--- src/rtl/bcd_pkg.sv ---
// Shared constants, state encoding and digit helpers for the serial BCD
// adder/subtractor.
package bcd_pkg;

    localparam int BCD_DW    = 4;
    localparam int BCD_MAX   = 9;
    localparam int BCD_RADIX = 10;

    typedef enum logic [1:0] {
        IDLE = 2'd0,
        RUN  = 2'd1,
        DONE = 2'd2
    } bcd_state_e;

    // A digit is a legal BCD code when it does not exceed 9.
    function automatic logic is_bcd(input logic [BCD_DW-1:0] digit);
        return digit <= BCD_DW'(BCD_MAX);
    endfunction

endpackage

--- src/rtl/bcd_serial_addsub_if.sv ---
// Start/done handshake and operand/result bus of the serial BCD adder/subtractor.
// The requester drives start/sub/a/b; the engine drives status and result.
interface bcd_serial_addsub_if #(
    parameter int NDIG = 4,
    parameter int DW   = 4
);
    logic                start;
    logic                sub;
    logic [NDIG*DW-1:0]  a;
    logic [NDIG*DW-1:0]  b;
    logic                ready;
    logic                busy;
    logic                done;
    logic [NDIG*DW-1:0]  result;
    logic                cout;
    logic                neg;
    logic                err;

    modport master (
        output start, sub, a, b,
        input  ready, busy, done, result, cout, neg, err
    );

    modport slave (
        input  start, sub, a, b,
        output ready, busy, done, result, cout, neg, err
    );
endinterface

--- src/rtl/bcd_serial_addsub_digit.sv ---
// One BCD digit of add or 10's-complement subtract. Purely combinational;
// the top level time-shares a single instance across all digits.
module bcd_digit_addsub
    import bcd_pkg::*;
(
    input  logic [BCD_DW-1:0] a_dig,
    input  logic [BCD_DW-1:0] b_dig,
    input  logic              sub,
    input  logic              cin,
    output logic [BCD_DW-1:0] dig,
    output logic              cout
);

    logic [BCD_DW-1:0] bd;
    logic [BCD_DW:0]   s;

    // Subtraction adds the 9's complement of B; the +1 arrives as the
    // initial carry. Illegal B codes simply wrap in 4 bits.
    always_comb begin
        bd   = sub ? (BCD_DW'(BCD_MAX) - b_dig) : b_dig;
        s    = {1'b0, a_dig} + {1'b0, bd} + {{BCD_DW{1'b0}}, cin};
        cout = (s >= (BCD_DW+1)'(BCD_RADIX));
        dig  = cout ? BCD_DW'(s - (BCD_DW+1)'(BCD_RADIX)) : s[BCD_DW-1:0];
    end

endmodule

--- src/rtl/bcd_serial_addsub.sv ---
// Multi-digit BCD adder/subtractor, one digit per clock, LSD first.
// Operands are captured on start; the result register only changes on the
// final digit edge, so it holds steady until the next operation completes.
//
// state | meaning
// ------+------------------------------------------------------------
// IDLE  | waiting; ready=1, accepts start
// RUN   | busy=1; one digit processed per cycle, idx counts digits
// DONE  | done=1 for one cycle; result valid; start accepted again
module bcd_serial_addsub
    import bcd_pkg::*;
#(
    parameter int NDIG = 4,
    parameter int DW   = 4
)(
    input  logic               clk,
    input  logic               rst,
    bcd_serial_addsub_if.slave bus
);

    localparam int W  = NDIG * DW;
    localparam int IW = (NDIG > 1) ? $clog2(NDIG) : 1;

    bcd_state_e       state_q;
    logic [W-1:0]     a_sr;
    logic [W-1:0]     b_sr;
    logic [W-1:0]     result_q;
    logic [IW-1:0]    idx_q;
    logic             sub_q;
    logic             carry_q;
    logic             cout_q;
    logic             neg_q;
    logic             err_q;

    logic [DW-1:0]    dig;
    logic             dig_cout;
    logic             last_dig;
    logic             bad_digit;
    logic [W-1:0]     acc_full;

    bcd_digit_addsub u_digit (
        .a_dig (a_sr[DW-1:0]),
        .b_dig (b_sr[DW-1:0]),
        .sub   (sub_q),
        .cin   (carry_q),
        .dig   (dig),
        .cout  (dig_cout)
    );

    assign last_dig = (idx_q == IW'(NDIG - 1));

    // Flag any non-BCD digit on either operand at capture time.
    always_comb begin
        bad_digit = 1'b0;
        for (int i = 0; i < NDIG; i++) begin
            if (!is_bcd(bus.a[i*DW +: DW]) || !is_bcd(bus.b[i*DW +: DW]))
                bad_digit = 1'b1;
        end
    end

    // Partial result accumulator: new digits enter at the MSD end so that
    // after NDIG shifts digit 0 sits in the low nibble.
    generate
        if (NDIG == 1) begin : g_single
            assign acc_full = dig;
        end else begin : g_multi
            logic [W-DW-1:0] acc_q;

            // Shift the freshly computed digit into the partial accumulator.
            always_ff @(posedge clk) begin
                if (rst)
                    acc_q <= '0;
                else if (state_q == RUN)
                    acc_q <= acc_full[W-1:DW];
            end

            assign acc_full = {dig, acc_q};
        end
    endgenerate

    // FSM, operand shift registers and final result/flag capture.
    always_ff @(posedge clk) begin
        if (rst) begin
            state_q  <= IDLE;
            a_sr     <= '0;
            b_sr     <= '0;
            result_q <= '0;
            idx_q    <= '0;
            sub_q    <= 1'b0;
            carry_q  <= 1'b0;
            cout_q   <= 1'b0;
            neg_q    <= 1'b0;
            err_q    <= 1'b0;
        end else begin
            case (state_q)
                IDLE, DONE: begin
                    if (bus.start) begin
                        a_sr    <= bus.a;
                        b_sr    <= bus.b;
                        sub_q   <= bus.sub;
                        carry_q <= bus.sub;
                        idx_q   <= '0;
                        err_q   <= bad_digit;
                        state_q <= RUN;
                    end else begin
                        state_q <= IDLE;
                    end
                end
                RUN: begin
                    a_sr    <= a_sr >> DW;
                    b_sr    <= b_sr >> DW;
                    carry_q <= dig_cout;
                    if (last_dig) begin
                        result_q <= acc_full;
                        cout_q   <= dig_cout;
                        neg_q    <= sub_q & ~dig_cout;
                        state_q  <= DONE;
                    end else begin
                        idx_q <= idx_q + 1'b1;
                    end
                end
                default: state_q <= IDLE;
            endcase
        end
    end

    assign bus.ready  = (state_q == IDLE) || (state_q == DONE);
    assign bus.busy   = (state_q == RUN);
    assign bus.done   = (state_q == DONE);
    assign bus.result = result_q;
    assign bus.cout   = cout_q;
    assign bus.neg    = neg_q;
    assign bus.err    = err_q;

endmodule

--- src/flat_wrapper.sv ---
// flat-port wrapper written by rule: the top's interface ports become plain ports
module bcd_serial_addsub_flat import bcd_pkg::*;
#(
    parameter int NDIG = 4,
    parameter int DW   = 4
)
  (clk, rst, bus_start, bus_sub, bus_a, bus_b, bus_ready, bus_busy, bus_done, bus_result, bus_cout, bus_neg, bus_err);
  bcd_serial_addsub_if #(.NDIG(NDIG), .DW(DW)) bus_i ();
  input  logic clk;
  input  logic rst;
  input wire logic [$bits(bus_i.start)-1:0] bus_start;
  input wire logic [$bits(bus_i.sub)-1:0] bus_sub;
  input wire logic [$bits(bus_i.a)-1:0] bus_a;
  input wire logic [$bits(bus_i.b)-1:0] bus_b;
  output wire logic [$bits(bus_i.ready)-1:0] bus_ready;
  output wire logic [$bits(bus_i.busy)-1:0] bus_busy;
  output wire logic [$bits(bus_i.done)-1:0] bus_done;
  output wire logic [$bits(bus_i.result)-1:0] bus_result;
  output wire logic [$bits(bus_i.cout)-1:0] bus_cout;
  output wire logic [$bits(bus_i.neg)-1:0] bus_neg;
  output wire logic [$bits(bus_i.err)-1:0] bus_err;
  assign bus_i.start = bus_start;
  assign bus_i.sub = bus_sub;
  assign bus_i.a = bus_a;
  assign bus_i.b = bus_b;
  assign bus_ready = bus_i.ready;
  assign bus_busy = bus_i.busy;
  assign bus_done = bus_i.done;
  assign bus_result = bus_i.result;
  assign bus_cout = bus_i.cout;
  assign bus_neg = bus_i.neg;
  assign bus_err = bus_i.err;
  bcd_serial_addsub #(.NDIG(NDIG), .DW(DW)) u_core (.clk(clk), .rst(rst), .bus(bus_i));
endmodule
--- config.mk ---
export PLATFORM = asap7
export DESIGN_NAME = bcd_serial_addsub_flat
export DESIGN_NICKNAME = d
export VERILOG_FILES = /design/src/rtl/bcd_pkg.sv /design/src/rtl/bcd_serial_addsub_if.sv /design/src/rtl/bcd_serial_addsub_digit.sv /design/src/rtl/bcd_serial_addsub.sv /design/src/flat_wrapper.sv
export SDC_FILE = /design/constraint.sdc
export NUM_CORES = 1
export LEC_CHECK = 0
export ABC_AREA = 1
export BUFFER_PORTS_ARGS = -buffer_cell BUFx3_ASAP7_75t_R
export CAP_MARGIN = 20
export CORE_AREA = 1.5 1.5 12.6 12.8
export CORNER = BC
export CTS_CLUSTER_DIAMETER = 20
export DETAILED_ROUTE_END_ITERATION = 8
export DIE_AREA = 0 0 14.1 14.3
export GPL_TIMING_DRIVEN = 0
export SKIP_CTS_REPAIR_TIMING = 1
export SYNTH_ARGS = -nofsm -noshare
export SYNTH_HDL_FRONTEND = slang
export SYNTH_SLANG_ARGS = --single-unit
--- constraint.sdc ---
# times in ps, capacitances in fF
create_clock -name clk -period 260 [get_ports clk]
set_input_delay 13 -clock clk [delete_from_list [all_inputs] [get_ports clk]]
set_output_delay 13 -clock clk [all_outputs]
set_load 2 [all_outputs]
* Yosys cells after proc, flatten, opt, wreduce, memory -nomap -nowiden
Cells that the tools add are included.
** Word-level totals
- Register bits after elaboration :: 69
- Bits in latches :: 0
- RAM bits :: 0
- ROM bits :: 0
- Output and inout bits :: 22
- Word-level logic and storage cells :: 71
- Memories kept :: 0
** Cells by class
- $add $sub $neg :: 5
- Multipliers :: 0
- Divide/modulo/power cells :: 0
- Magnitude comparators :: 9
- Equality and inequality tests :: 6
- Shifts and indexed selects :: 0
- Mux-type cells :: 18
- Bitwise gates (word level) :: 2
- Reduce and logical (&&, ||, !) cells :: 20
** Operators with widths (count)
- $pmux 16 s2 :: 2
- $le 4x4->1 const B :: 8
- $mux 16 :: 2
- $logic_not 1->1 :: 8
- $mux 4 :: 2
- $pmux 2 s2 :: 2
- $mux 1 :: 6
- $mux 2 :: 3
- $reduce_and 2->1 :: 3
- $add 4x4->5 :: 1
- $add 5x1->5 :: 1
- $ge 5x4->1 const B :: 1
- $logic_or 1x1->1 :: 5
- $eq 2x2->1 const B :: 2
- $ne 2x2->1 const B :: 2
- $sub 4x4->4 const A :: 1
- $sub 4x4->4 const B :: 1
- $reduce_and 3->1 :: 1
- $add 2x1->2 const B :: 1
- $eq 2x1->1 const B :: 1
- $logic_not 2->1 :: 1
- $ne 2x1->1 const B :: 1
- $pmux 1 s2 :: 1
- $reduce_bool 2->1 :: 1
- other kinds (3) :: 3

* Logic depth before layout (Yosys ltp)
Gate-level depths: netlist of run 1.
- Depth after elaboration :: 7
- Gate-level depth with buffers :: 11

* By module
A second synthesis of run 1 with hierarchy kept.
** Second synthesis, totals
- Cell total of the unflattened synthesis :: 390
- Area total of the unflattened synthesis :: 51.234 µm²
** Modules (own cells, without submodules)
- bcd_serial_addsub :: instances 1, cells an instance 343, area each 45.912 µm², seq. area each 20.120 µm²
- bcd_digit_addsub :: instances 1, cells an instance 47, area each 5.322 µm², seq. area each 0.000 µm²

* Least setup slack after synthesis of run 1
Ideal clock, no wire load.
- Kind :: register to register
- Start point :: reg u_core.sub_q
- End point :: reg u_core.g_multi.acc_q[9]
- Arrival :: 266.6 ps
- Required time :: 248.5 ps
- Slack :: -18.0 ps
- Cell stages (with the launch flop) :: 10
- Buffers on the path :: 1
- Clock period less this slack :: 278.0 ps
- Cell sequence :: DFFHQNx1 BUFx6f XOR2x2 FAx1 FAx1 INVx1 OAI21x1 AOI21x1 XOR2x1 AOI21x1
** On the way
- Word-level cells in the longest chain between the ends :: 5
- Elaborated cells between the ends (all ways) :: 6
- Those cells by class :: add/sub: 3; order compare: 1; mux: 2
** RTL lines
- start: declaration :: RTL line bcd_serial_addsub.sv:29 : logic sub_q;
- start signal: assignment :: RTL line bcd_serial_addsub.sv:100 : sub_q <= bus.sub;
- $mux 4 (*) :: RTL line bcd_serial_addsub_digit.sv:20 : bd = sub ? (BCD_DW'(BCD_MAX) - b_dig) : b_dig;
- $add 4x4->5 (*) :: RTL line bcd_serial_addsub_digit.sv:21 : s = {1'b0, a_dig} + {1'b0, bd} + {{BCD_DW{1'b0}}, cin};
- $add 5x1->5 (*) :: RTL line bcd_serial_addsub_digit.sv:21
- $sub 4x4->4 / $ge 5x4->1 (equally long branches) :: RTL line bcd_serial_addsub_digit.sv:23, bcd_serial_addsub_digit.sv:22
- $mux 4 (*) :: RTL line bcd_serial_addsub_digit.sv:23 : dig = cout ? BCD_DW'(s - (BCD_DW+1)'(BCD_RADIX)) : s[BCD_DW-1:0];
- end signal: assignment :: RTL line bcd_serial_addsub.sv:74 : acc_q <= acc_full[W-1:DW];
- end: declaration :: RTL line bcd_serial_addsub.sv:67 : logic [W-DW-1:0] acc_q;
Mark *: on every way between the ends. The rest lies on a longest branch, timed or not.
A chain may end at the register's enable or synchronous reset.

* Worst setup path in the final report of run 1
Ends and elaborated chain as after synthesis.

==> results of run 1 <==
[per-layer routing]
metal | GRT usage [%] | wire length (um)
M5 | 1.46 | 21
M2 | 13.3 | 399
M3 | 11.7 | 491
M6 | 0 | 0
M7 | 0 | 0
M4 | 2.95 | 83
[placed cells by master (no fill, tap or decap), types with 5 or more instances in the layout]
master,n
BUFx3,64
BUFx4,9
NOR2x1,13
AND2x2,23
DFFHQNx1,69
AOI21x1,22
INVx1,63
OA21x2,28
OAI21x1,14
OA211x2,12
AND3x1,6
AO21x1,42
AOI221x1,7
NAND2x1,13
AO32x1,14
BUFx2,53
AO22x1,5
[worst max-delay path, delay by kind of cell (launching register included)]
kind,cells,cell delay [ps]
xor gates and xnor gates,2,50
AOI/OAI and AO/OA,3,43
adders and majority gates,3,80
buffers and inverters,2,33
DFF,1,40
[cell type report]
type	count	area, um^2	share of cell area [%]
Buffer	26	2.06	3.44
Clock inverter	1	0.0729	0.122
Tap cell	82	2.39	4.00
Sequential cell	69	20.1	33.7
Clock buffer	13	1.34	2.25
Inverter	65	2.89	4.83
Multi-Input combinational cell	215	23.2	38.9
Timing Repair Buffer	92	7.63	12.8
[registers in the layout (all words and copies together), names as in the netlist, 2 cells and up]
register / cells
u_core.state_q: 2
u_core.g_multi.acc_q: 12
u_core.a_sr: 16
u_core.b_sr: 16
u_core.bus.result: 16
u_core.idx_q: 2
[stage by stage]
step           TNS, ps  setup WS (ps)
3_5_place_dp      -227          -37.6
3_3_place_gp      -198          -34.8
6_report             0           4.50
5_1_grt          -22.9          -7.55
2_1_floorplan    -76.2          -17.4
4_1_cts           -204          -32.5
[final timing paths]
check / from / end / slack [ps] / cells after the start
max reg2reg: u_core.sub_q$_SDFFE_PP0P_ / u_core.g_multi.acc_q[9]$_SDFFE_PP0P_ / 5 / 10
min reg2reg: u_core.g_multi.acc_q[0]$_SDFFE_PP0P_ / u_core.g_multi.acc_q[0]$_SDFFE_PP0P_ / 35 / 1
max: u_core.sub_q$_SDFFE_PP0P_ / u_core.g_multi.acc_q[9]$_SDFFE_PP0P_ / 5 / 10
min: bus_b[9] / u_core.b_sr[9]$_SDFFE_PP0P_ / 2 / 3
[kinds of logic (layout without fill, tap and decap cells)]
| group | count (synthesis) | count (layout) | share of synthesized area, % |
|---|---|---|---|
| xor gates and xnor gates | 4 | 4 | 1.36 |
| adders and majority gates | 4 | 4 | 1.54 |
| DFF | 69 | 69 | 41.7 |
| buffers and inverters | 91 | 197 | 10.2 |
| and+or+nand+nor | 61 | 61 | 11.8 |
| AOI/OAI and AO/OA | 146 | 146 | 33.4 |
[power by group through the flow]
stage	registers, mW	clock network (mW)	logic (mW)
floorplan	0.466	0	0.196
global placement	0.467	0	0.238
detailed placement	0.468	0	0.239
CTS	0.454	0.255	0.240
global route	0.455	0.268	0.280
finish	0.454	0.252	0.266
==> summary.md, run 1 <==
| Metric | Value |
|---|---|
| Max cap viols | 0 |
| Largest net degree at the start of global routing | 11 |
| Post-route ant nets | 0 |
| Hold Crit Class | in -> reg |
| Core Util, Final | around half |
| Crit path cell chain | BUFx6f -> XOR2x2 -> FAx1 -> MAJx2 -> AOI21x1 -> FAx1 -> INVx1 -> AOI21x1 -> XOR2x1 -> AOI21x1 |
| Clock network fraction of total power | 25.9% |
| DRC | 0 |
| Area growth syn-to-layout | 23.7% |
| Worst skew pair latency | ~46 ps |
| First-pass GRT wire length | 1.57 mm |
| Status | finished clean |
| H-tree depth | 3 |
| WL per Instance | 1.77 um |
| RSZ-0062 raised after global routing | true |
| Root Buffer Master | BUFx4 |
| Crit path launch type | register |
| Core area | ~120 um^2 |
| FMAX | approximately 3900 MHz |
| Fill cell count | 630 |
| CP max FO | 5 |
| FP Rows | about 40 |
| Slew HR | 83.6% |
| IO buf count | 56 |
| Ys async rst share | 0% |
| Starting Density | approximately two fifths |
| Leak | 35.5 nW |
| Peak supply drop | between 7 and 8 mV |
| CP max stage delay | ~40 ps |
| TritonCTS Buffers | 9 |
| Gr ovfl total | 0 |
| Crit Path Class | reg -> reg |
| Die height | 14.3 um |
| Slew Viols, Final | 0 |
| Max clock buf depth | 2 |
| Final net count | about 520 |
| Placed Cells | ~500 |
| GP Congestion | around 0.51 |
| Seq/Total Area, Yosys | about two fifths |
| Cell variety after synth | 28 |
| Syn Std Cell Area | a little under 50 um^2 |
| Routed wire length | 996 um |
| Post-Synthesis Cells | ~380 |
| Area fraction of the dominant cell type after synthesis | around two fifths |
| Die area | 202 um^2 |
| Cell area after layout | approximately 60 um^2 |
| CP Capture Type | register |
| Sequential share of power | between 40 and 50% |
| Post-DP HPWL | around 760 um |
| Fin cells | 563 |
| Post-DP Area | ~56 um^2 |
| CTS tree | done |
| Worst Tran Pin Value | around 53 ps |
| Yosys reg bits | 69 |
| Worst endpoint required time | 297 ps |
| Total Routing Usage GR | roughly 6% |
| Synth Warn # | 1 |
| Final min period | between 200 and 300 ps |
| Drt first pass iters | 3 |
| Int Pwr | between 600 and 700 uW |
| Layout cell share with drive strength beyond 1 | between 40% and 50% |
| Post-Synthesis Net Count | between 400 and 500 |
| # setup viols final | 0 |
| Worst hold slack | about 2.3 ps |
| Psw | 286 uW |
| Hold Fails Final Rpt | 0 |
| Cell with the most instances after synthesis | DFFHQNx1 |
| Design Power | 973 uW |
| CTS Sinks | 69 |
| CP Data Arrival Time | 293 ps |
| Clk_skew | ~2.2 ps |
| Switching Share | between 20% and 30% |
| Most frequent CP cell | AOI21x1 |
| Top FF cell, synth | DFFHQNx1 |
| Vias per cell | a little over 6 |
| Power per standard cell area | 16300 nW/um^2 |
| Register clock-pin slew on the reported worst setup and hold paths | around 16 ps |
| Vias in the first global route | approximately 3200 |
| Starting DRT DRC Count | 67 |
| Die Wd | between 10 and 15 um |
| Slowest cell on crit path | DFFHQNx1 |
| Diodes inserted | 0 |
| Commonest cells post-synth | DFFHQNx1 (69), INVx1 (64), AO21x1 (43) |
| Num ports | 58 |
| Gate power share | 27.4% |
| Routed vias | 3468 |
| Mean Syn Cell Area | between 0.1 and 0.15 um^2 |
| Largest area contributor in the netlist | DFFHQNx1 |
| Top cells by area, synth | DFFHQNx1 (42%), AO21x1 (7.8%), OA21x2 (5.9%) |
| Post-route clock period utilization | a little over nine tenths |
Note: power is estimated with default switching activity, not from simulation.
==> run 2: changes to the inputs <==
Settings changed: CORE_AREA 1.5 1.5 12.6 12.8 to 1.5 1.5 12 12.2, DIE_AREA 0 0 14.1 14.3 to 0 0 13.5 13.7, PLACE_DENSITY from default to 0.69, SETUP_SLACK_MARGIN from default to 5.0.
==> run 2 against run 1 <==
Net effect: flip-flop and latch count is the same; global-route usage up 0.44 points; worst setup slack got worse by 3.2 ps; cell count fell by 0.36%; register-to-register slack worse by 3 ps; critical path depth unchanged; core utilization grew 5.4 points; power about the same; fmax is 1.2% lower; clock-buffer cell count up 1; critical path type unchanged; critical endpoint unchanged; largest cell class unchanged.
==> summary.md, run 2 (synthesized netlist as in run 1, its figures left out) <==
| Metric | Value |
|---|---|
| Status | finished clean |
| Crit path launch | u_core.sub_q$_SDFFE_PP0P_ |
| Die Wd | 13.5 um (-4.3%) |
| Max cap viols | 0 (unchanged) |
| Layout cell share with drive strength beyond 1 | 42.2% (about the same) |
| RSZ-0062 raised after global routing | true |
| Slew Viols, Final | 0 (unchanged) |
| Crit Path Class | reg -> reg |
| Peak supply drop | 5.82 mV (-17%) |
| Post-route clock period utilization | 99.5% (+1.2 points) |
| Worst r2r src | u_core.sub_q$_SDFFE_PP0P_ |
| CP Data Arrival Time | 294 ps (about the same) |
| First-pass GRT wire length | 1.56 mm (-0.77%) |
| Routed vias | 3543 (+2.2%) |
| CP max stage delay | 41 ps (about the same) |
| Worst endpoint required time | 295 ps (-2 ps) |
| Final min period | 259 ps (+3.22 ps) |
| Power per standard cell area | 16300 nW/um^2 (-0.12%) |
| WL per Instance | 1.76 um (-0.45%) |
| IO buf count | 56 (unchanged) |
| Fin cells | 561 (-0.36%) |
| Cells on worst reg2reg path | 10 (unchanged) |
| Largest net degree at the start of global routing | 11 (unchanged) |
| Drt first pass iters | 4 (+1) |
| Die area | 185 um^2 (-8.3%) |
| Fill cell count | 605 (-4.0%) |
| Die height | 13.7 um (-4.2%) |
| Max clock buf depth | 2 (unchanged) |
| Vias per cell | 6.32 (+2.5%) |
| Most frequent cells in the layout | DFFHQNx1 (69), BUFx2 (65), INVx1 (63), BUFx3 (63), AO21x1 (43) |
| CTS tree | done |
| Starting DRT DRC Count | 41 (-39%) |
| Final TNS setup | 0 ps (unchanged) |
| Most frequent CP cell | AOI21x1 |
| Crit path launch type | register |
| Post-DP Area | 55.4 um^2 (-0.21%) |
| Post-route ant nets | 0 (unchanged) |
| GP Congestion | 0.534 (+5.0%) |
| Leak | 35.6 nW (+0.20%) |
| Worst Tran Pin Value | 53.0 ps (+0.362 ps) |
| Diodes inserted | 0 (unchanged) |
| Slowest cell on crit path | DFFHQNx1 |
| Area growth syn-to-layout | 23.8% (about the same) |
| Total Routing Usage GR | 6.45% (+0.44 points) |
| Post-DP HPWL | 765 um (about the same) |
| Cell area after layout | 59.7 um^2 (about the same) |
| Final net count | 519 (+0.39%) |
| CP max FO | 5 (unchanged) |
| FP Rows | 39 (-4.9%) |
| Hold Fails Final Rpt | 0 (unchanged) |
| Register clock-pin slew on the reported worst setup and hold paths | 24 ps (+9 ps) |
| Gr ovfl total | 0 (unchanged) |
| Num ports | 58 (unchanged) |
| FMAX | 3870 MHz (-1.2%) |
| Reg2reg end | u_core.g_multi.acc_q[9]$_SDFFE_PP0P_ |
| Slew HR | 83.4% (-0.11 points) |
| Commonest non-fill, non-tap cell in the layout | DFFHQNx1 |
| Worst skew pair latency | 45 ps (about the same) |
| DRC | 0 (unchanged) |
| Placed Cells | 509 (-0.78%) |
| Starting Density | 43.7% (+4.4 points) |
| CP Capture Type | register |
| H-tree depth | 3 (unchanged) |
| Hold Crit Class | in -> reg |
| Vias in the first global route | 3253 (+1.7%) |
| CTS Sinks | 69 (unchanged) |
| Routed wire length | 988 um (-0.80%) |
| # setup viols final | 0 (unchanged) |
| Core area | 110 um^2 (-10%) |
| Crit path cell chain | BUFx6f -> XOR2x2 -> FAx1 -> MAJx2 -> AOI21x1 -> FAx1 -> INVx1 -> AOI21x1 -> XOR2x1 -> AOI21x1 |
| TritonCTS Buffers | 9 (unchanged) |
| FF-to-FF setup slack | 1 ps (-3 ps) |
| Root Buffer Master | BUFx2 |
| Clk_skew | 3.68 ps (+1.44 ps) |
| End of the critical path | u_core.g_multi.acc_q[9]$_SDFFE_PP0P_ |
## run 2: changes by cell type in the layout (fill, tap and decap cells not counted), sizes merged
cell  previous run  this run
BUF            131       134
INV             66        65
## run 2: layout make-up
type | instances | area (um^2) | share of cell area (%)
clock buffers | 14 | 1.43 | 2.39
well taps | 78 | 2.27 | 3.81
flip-flops and latches | 69 | 20.1 | 33.7
repair buffers | 94 | 7.76 | 13.0
multi-input cells | 215 | 23.2 | 38.9
plain buffers | 26 | 2.06 | 3.44
inverters | 65 | 2.89 | 4.83
## run 2: worst min path at each step
stage | from | end | slack (ps) | cells after the start
floorplan | bus_a[1] | u_core.a_sr[1]$_SDFFE_PP0P_ | 21 | 2
global placement | u_core.g_multi.acc_q[3]$_SDFFE_PP0P_ | u_core.g_multi.acc_q[3]$_SDFFE_PP0P_ | 35 | 1
detailed placement | u_core.g_multi.acc_q[0]$_SDFFE_PP0P_ | u_core.g_multi.acc_q[0]$_SDFFE_PP0P_ | 36 | 1
CTS | bus_b[2] | u_core.b_sr[2]$_SDFFE_PP0P_ | -15 | 3
global route | bus_b[10] | u_core.b_sr[10]$_SDFFE_PP0P_ | 0.008 | 3
finish | bus_b[10] | u_core.b_sr[10]$_SDFFE_PP0P_ | 2 | 3
## run 2: critical path: cells and delay by family, from the launching register on
family | cells | cell delay, ps
compound gates | 3 | 43
xor+xnor | 2 | 50
fa+ha+maj | 3 | 82
buf+inv | 2 | 32
flops | 1 | 41
## run 2: power by group
group / internal [mW] / switching, mW / total (mW)
Sequential: 0.435 / 0.0174 / 0.452
Clock: 0.121 / 0.135 / 0.256
Combinational: 0.131 / 0.133 / 0.264
Total: 0.686 / 0.285 / 0.972
## run 2: through the flow
stage / utilization [%] / worst slack, ps / power [mW] / hold slack [ps]
after CTS: 51.5 / -31.9 / 0.947 / -14.9
after detailed placement: 50.3 / -35.2 / 0.706 / 35.5
after floorplan: - / -17.4 / 0.662 / 21.2
after global routing: 54.2 / -6.42 / 0.998 / 0.00830
final: 54.2 / 1.28 / 0.972 / 1.54
after global placement: 50.3 / -35.1 / 0.704 / 35.2
## run 2: metal layers
layer	global-route usage, %	part of all wire, %	wire [um]
M5	1.16	1.8	18
M6	0	0	0
M2	13.9	40	397
M4	3.73	9.8	97
M3	12.8	48	475
M7	0	0	0
==> run 3: changes to the inputs <==
Settings changed: PLACE_DENSITY 0.69 to 0.66.
Clock period 260 ps to 320 ps, I/O delays scaled along.
==> run 3 against run 2 <==
Net effect: global-route usage is essentially flat; cell count is 2.1% lower; wire length fell by 1.2%; power fell by 19%; largest power group unchanged; worst setup slack better by 24 ps; via count down 3.9%; clock-buffer cell count stayed put; clock skew up 0.31 ps.
==> summary.md, run 3 (synthesized netlist as in run 1, its figures left out) <==
| Metric | Value |
|---|---|
| H-tree depth | 3 (unchanged) |
| Crit path launch type | register |
| RSZ-0062 raised after global routing | false |
| Crit path cell chain | BUFx6f -> XOR2x2 -> FAx1 -> FAx1 -> INVx1 -> OAI21x1 -> AOI21x1 -> XOR2x1 -> AOI21x1 |
| Design Power | 786 uW (-19%) |
| Status | finished clean |
| Slew HR | 74.7% (-8.8 points) |
| Routed vias | 3404 (-3.9%) |
| Max clock buf depth | 2 (unchanged) |
| Area growth syn-to-layout | 21.8% |
| Slowest cell on crit path | FAx1 |
| Layout cell share with drive strength beyond 1 | 40.6% (-1.7 points) |
| Num ports | 58 (unchanged) |
| Worst skew pair latency | 47 ps (about the same) |
| CTS Sinks | 69 (unchanged) |
| Post-DP HPWL | 757 um (-1.1%) |
| CTS tree | done |
| WL per Instance | 1.78 um (+0.94%) |
| FMAX | 3400 MHz (-12%) |
| Leak | 34.8 nW (-2.1%) |
| Max cap viols | 0 (unchanged) |
| Final TNS setup | 0 ps (unchanged) |
| Final min period | 294 ps (+35.7 ps) |
| Power per standard cell area | 13400 nW/um^2 (-18%) |
| Worst Tran Pin Value | 81.1 ps (+28.1 ps) |
| Register clock-pin slew on the reported worst setup and hold paths | 24 ps (about the same) |
| CP Capture Type | register |
| GP Congestion | 0.521 (-2.5%) |
| Starting DRT DRC Count | 66 (+61%) |
| CP max stage delay | 76 ps (+35 ps) |
| Fill cell count | 582 (-3.8%) |
| CP Data Arrival Time | 330 ps (+36 ps) |
| Die Wd | 13.5 um (unchanged) |
| Drt first pass iters | 4 (unchanged) |
| TritonCTS Buffers | 9 (unchanged) |
| Peak supply drop | 4.00 mV (-31%) |
| Most frequent cells in the layout | DFFHQNx1 (69), INVx1 (64), BUFx2 (57), BUFx3 (57), AO21x1 (43) |
| Vias in the first global route | 3248 (-0.15%) |
| Critical path buffer and inverter count | 2 (unchanged) |
| Vias per cell | 6.20 (-1.8%) |
| Core area | 110 um^2 (unchanged) |
| Post-route clock period utilization | 92.0% (-7.5 points) |
| Gr ovfl total | 0 (unchanged) |
| Die area | 185 um^2 (unchanged) |
| Cell area after layout | 58.8 um^2 (-1.6%) |
| Clk_skew | 3.99 ps (+0.309 ps) |
| FP Rows | 39 (unchanged) |
| Hold Crit Class | in -> reg |
| Hold Fails Final Rpt | 0 (unchanged) |
| CP max FO | 5 (unchanged) |
| Post-route ant nets | 0 (unchanged) |
| Commonest non-fill, non-tap cell in the layout | DFFHQNx1 |
| Worst endpoint required time | 356 ps (+61 ps) |
| Slew Viols, Final | 0 (unchanged) |
| Delay-heaviest family, CP | adder cells |
| Root Buffer Master | BUFx2 |
| DRC | 0 (unchanged) |
| # setup viols final | 0 (unchanged) |
| First-pass GRT wire length | 1.56 mm (+0.51%) |
| Starting Density | 43.7% (unchanged) |
| IO buf count | 56 (unchanged) |
| Die height | 13.7 um (unchanged) |
| Final net count | 505 (-2.7%) |
| Diodes inserted | 0 (unchanged) |
| Total Routing Usage GR | 6.49% (+0.036 points) |
| Largest net degree at the start of global routing | 12 (+1) |
| Routed wire length | 976 um (-1.2%) |
| Post-DP Area | 55.4 um^2 (unchanged) |
| Crit Path Class | reg -> reg |
[run 3: cell types whose count changed in the layout (fill, tap and decap cells not counted)]
cell   before  now
BUFx2      65   57
BUFx3      63   57
INVx1      63   64
INVx2       1    0
INVx3       1    3
[run 3: cell type report]
cell class	count	area (um^2)	area share, %
buffer	26	2.06	3.50
tap	78	2.27	3.87
clock inverter	2	0.146	0.248
sequential	69	20.1	34.2
multi-input combinational	215	23.2	39.5
inverter	65	2.87	4.89
clock buffer	14	1.43	2.43
timing repair buffer	80	6.65	11.3
[run 3: worst paths after layout]
kind / startpoint / to / slack, ps / depth (start not counted)
setup reg to reg: u_core.sub_q$_SDFFE_PP0P_ / u_core.g_multi.acc_q[9]$_SDFFE_PP0P_ / 26 / 9
setup / recovery: u_core.sub_q$_SDFFE_PP0P_ / u_core.g_multi.acc_q[9]$_SDFFE_PP0P_ / 26 / 9
hold / removal: bus_a[2] / u_core.a_sr[2]$_SDFFE_PP0P_ / 2 / 4
hold reg to reg: u_core.g_multi.acc_q[1]$_SDFFE_PP0P_ / u_core.g_multi.acc_q[1]$_SDFFE_PP0P_ / 36 / 1
[run 3: per-layer routing]
layer	global-route usage [%]	vias to the layer above	wire length, um
M7	0	-	0
M6	0	0	0
M5	1.76	0	22
M4	3.19	24	74
M3	12.4	124	471
M2	14.5	1825	408
M1	-	1431	-
[run 3: power breakdown]
part	internal [mW]	switching, mW
clock network	0.102	0.117
registers	0.353	0.0141
logic	0.0949	0.105
[run 3: worst register-to-register path, stage by stage, from the launching register on]
cell and delay (ps):
DFFHQNx1 42, BUFx6f 16, XOR2x2 21, FAx1 27
FAx1 76, INVx1 27, OAI21x1 18, AOI21x1 28
XOR2x1 17, AOI21x1 12
[run 3: stage by stage]
step	std cells	hold slack, ps	setup slack [ps]	utilization [%]
2_1_floorplan	375	24.2	42.0	-
3_3_place_gp	509	35.2	23.8	50.3
3_5_place_dp	509	35.5	21.5	50.3
4_1_cts	525	-12.3	24.7	51.7
5_1_grt	549	-0.202	12.7	53.3
6_report	549	1.53	25.6	53.3
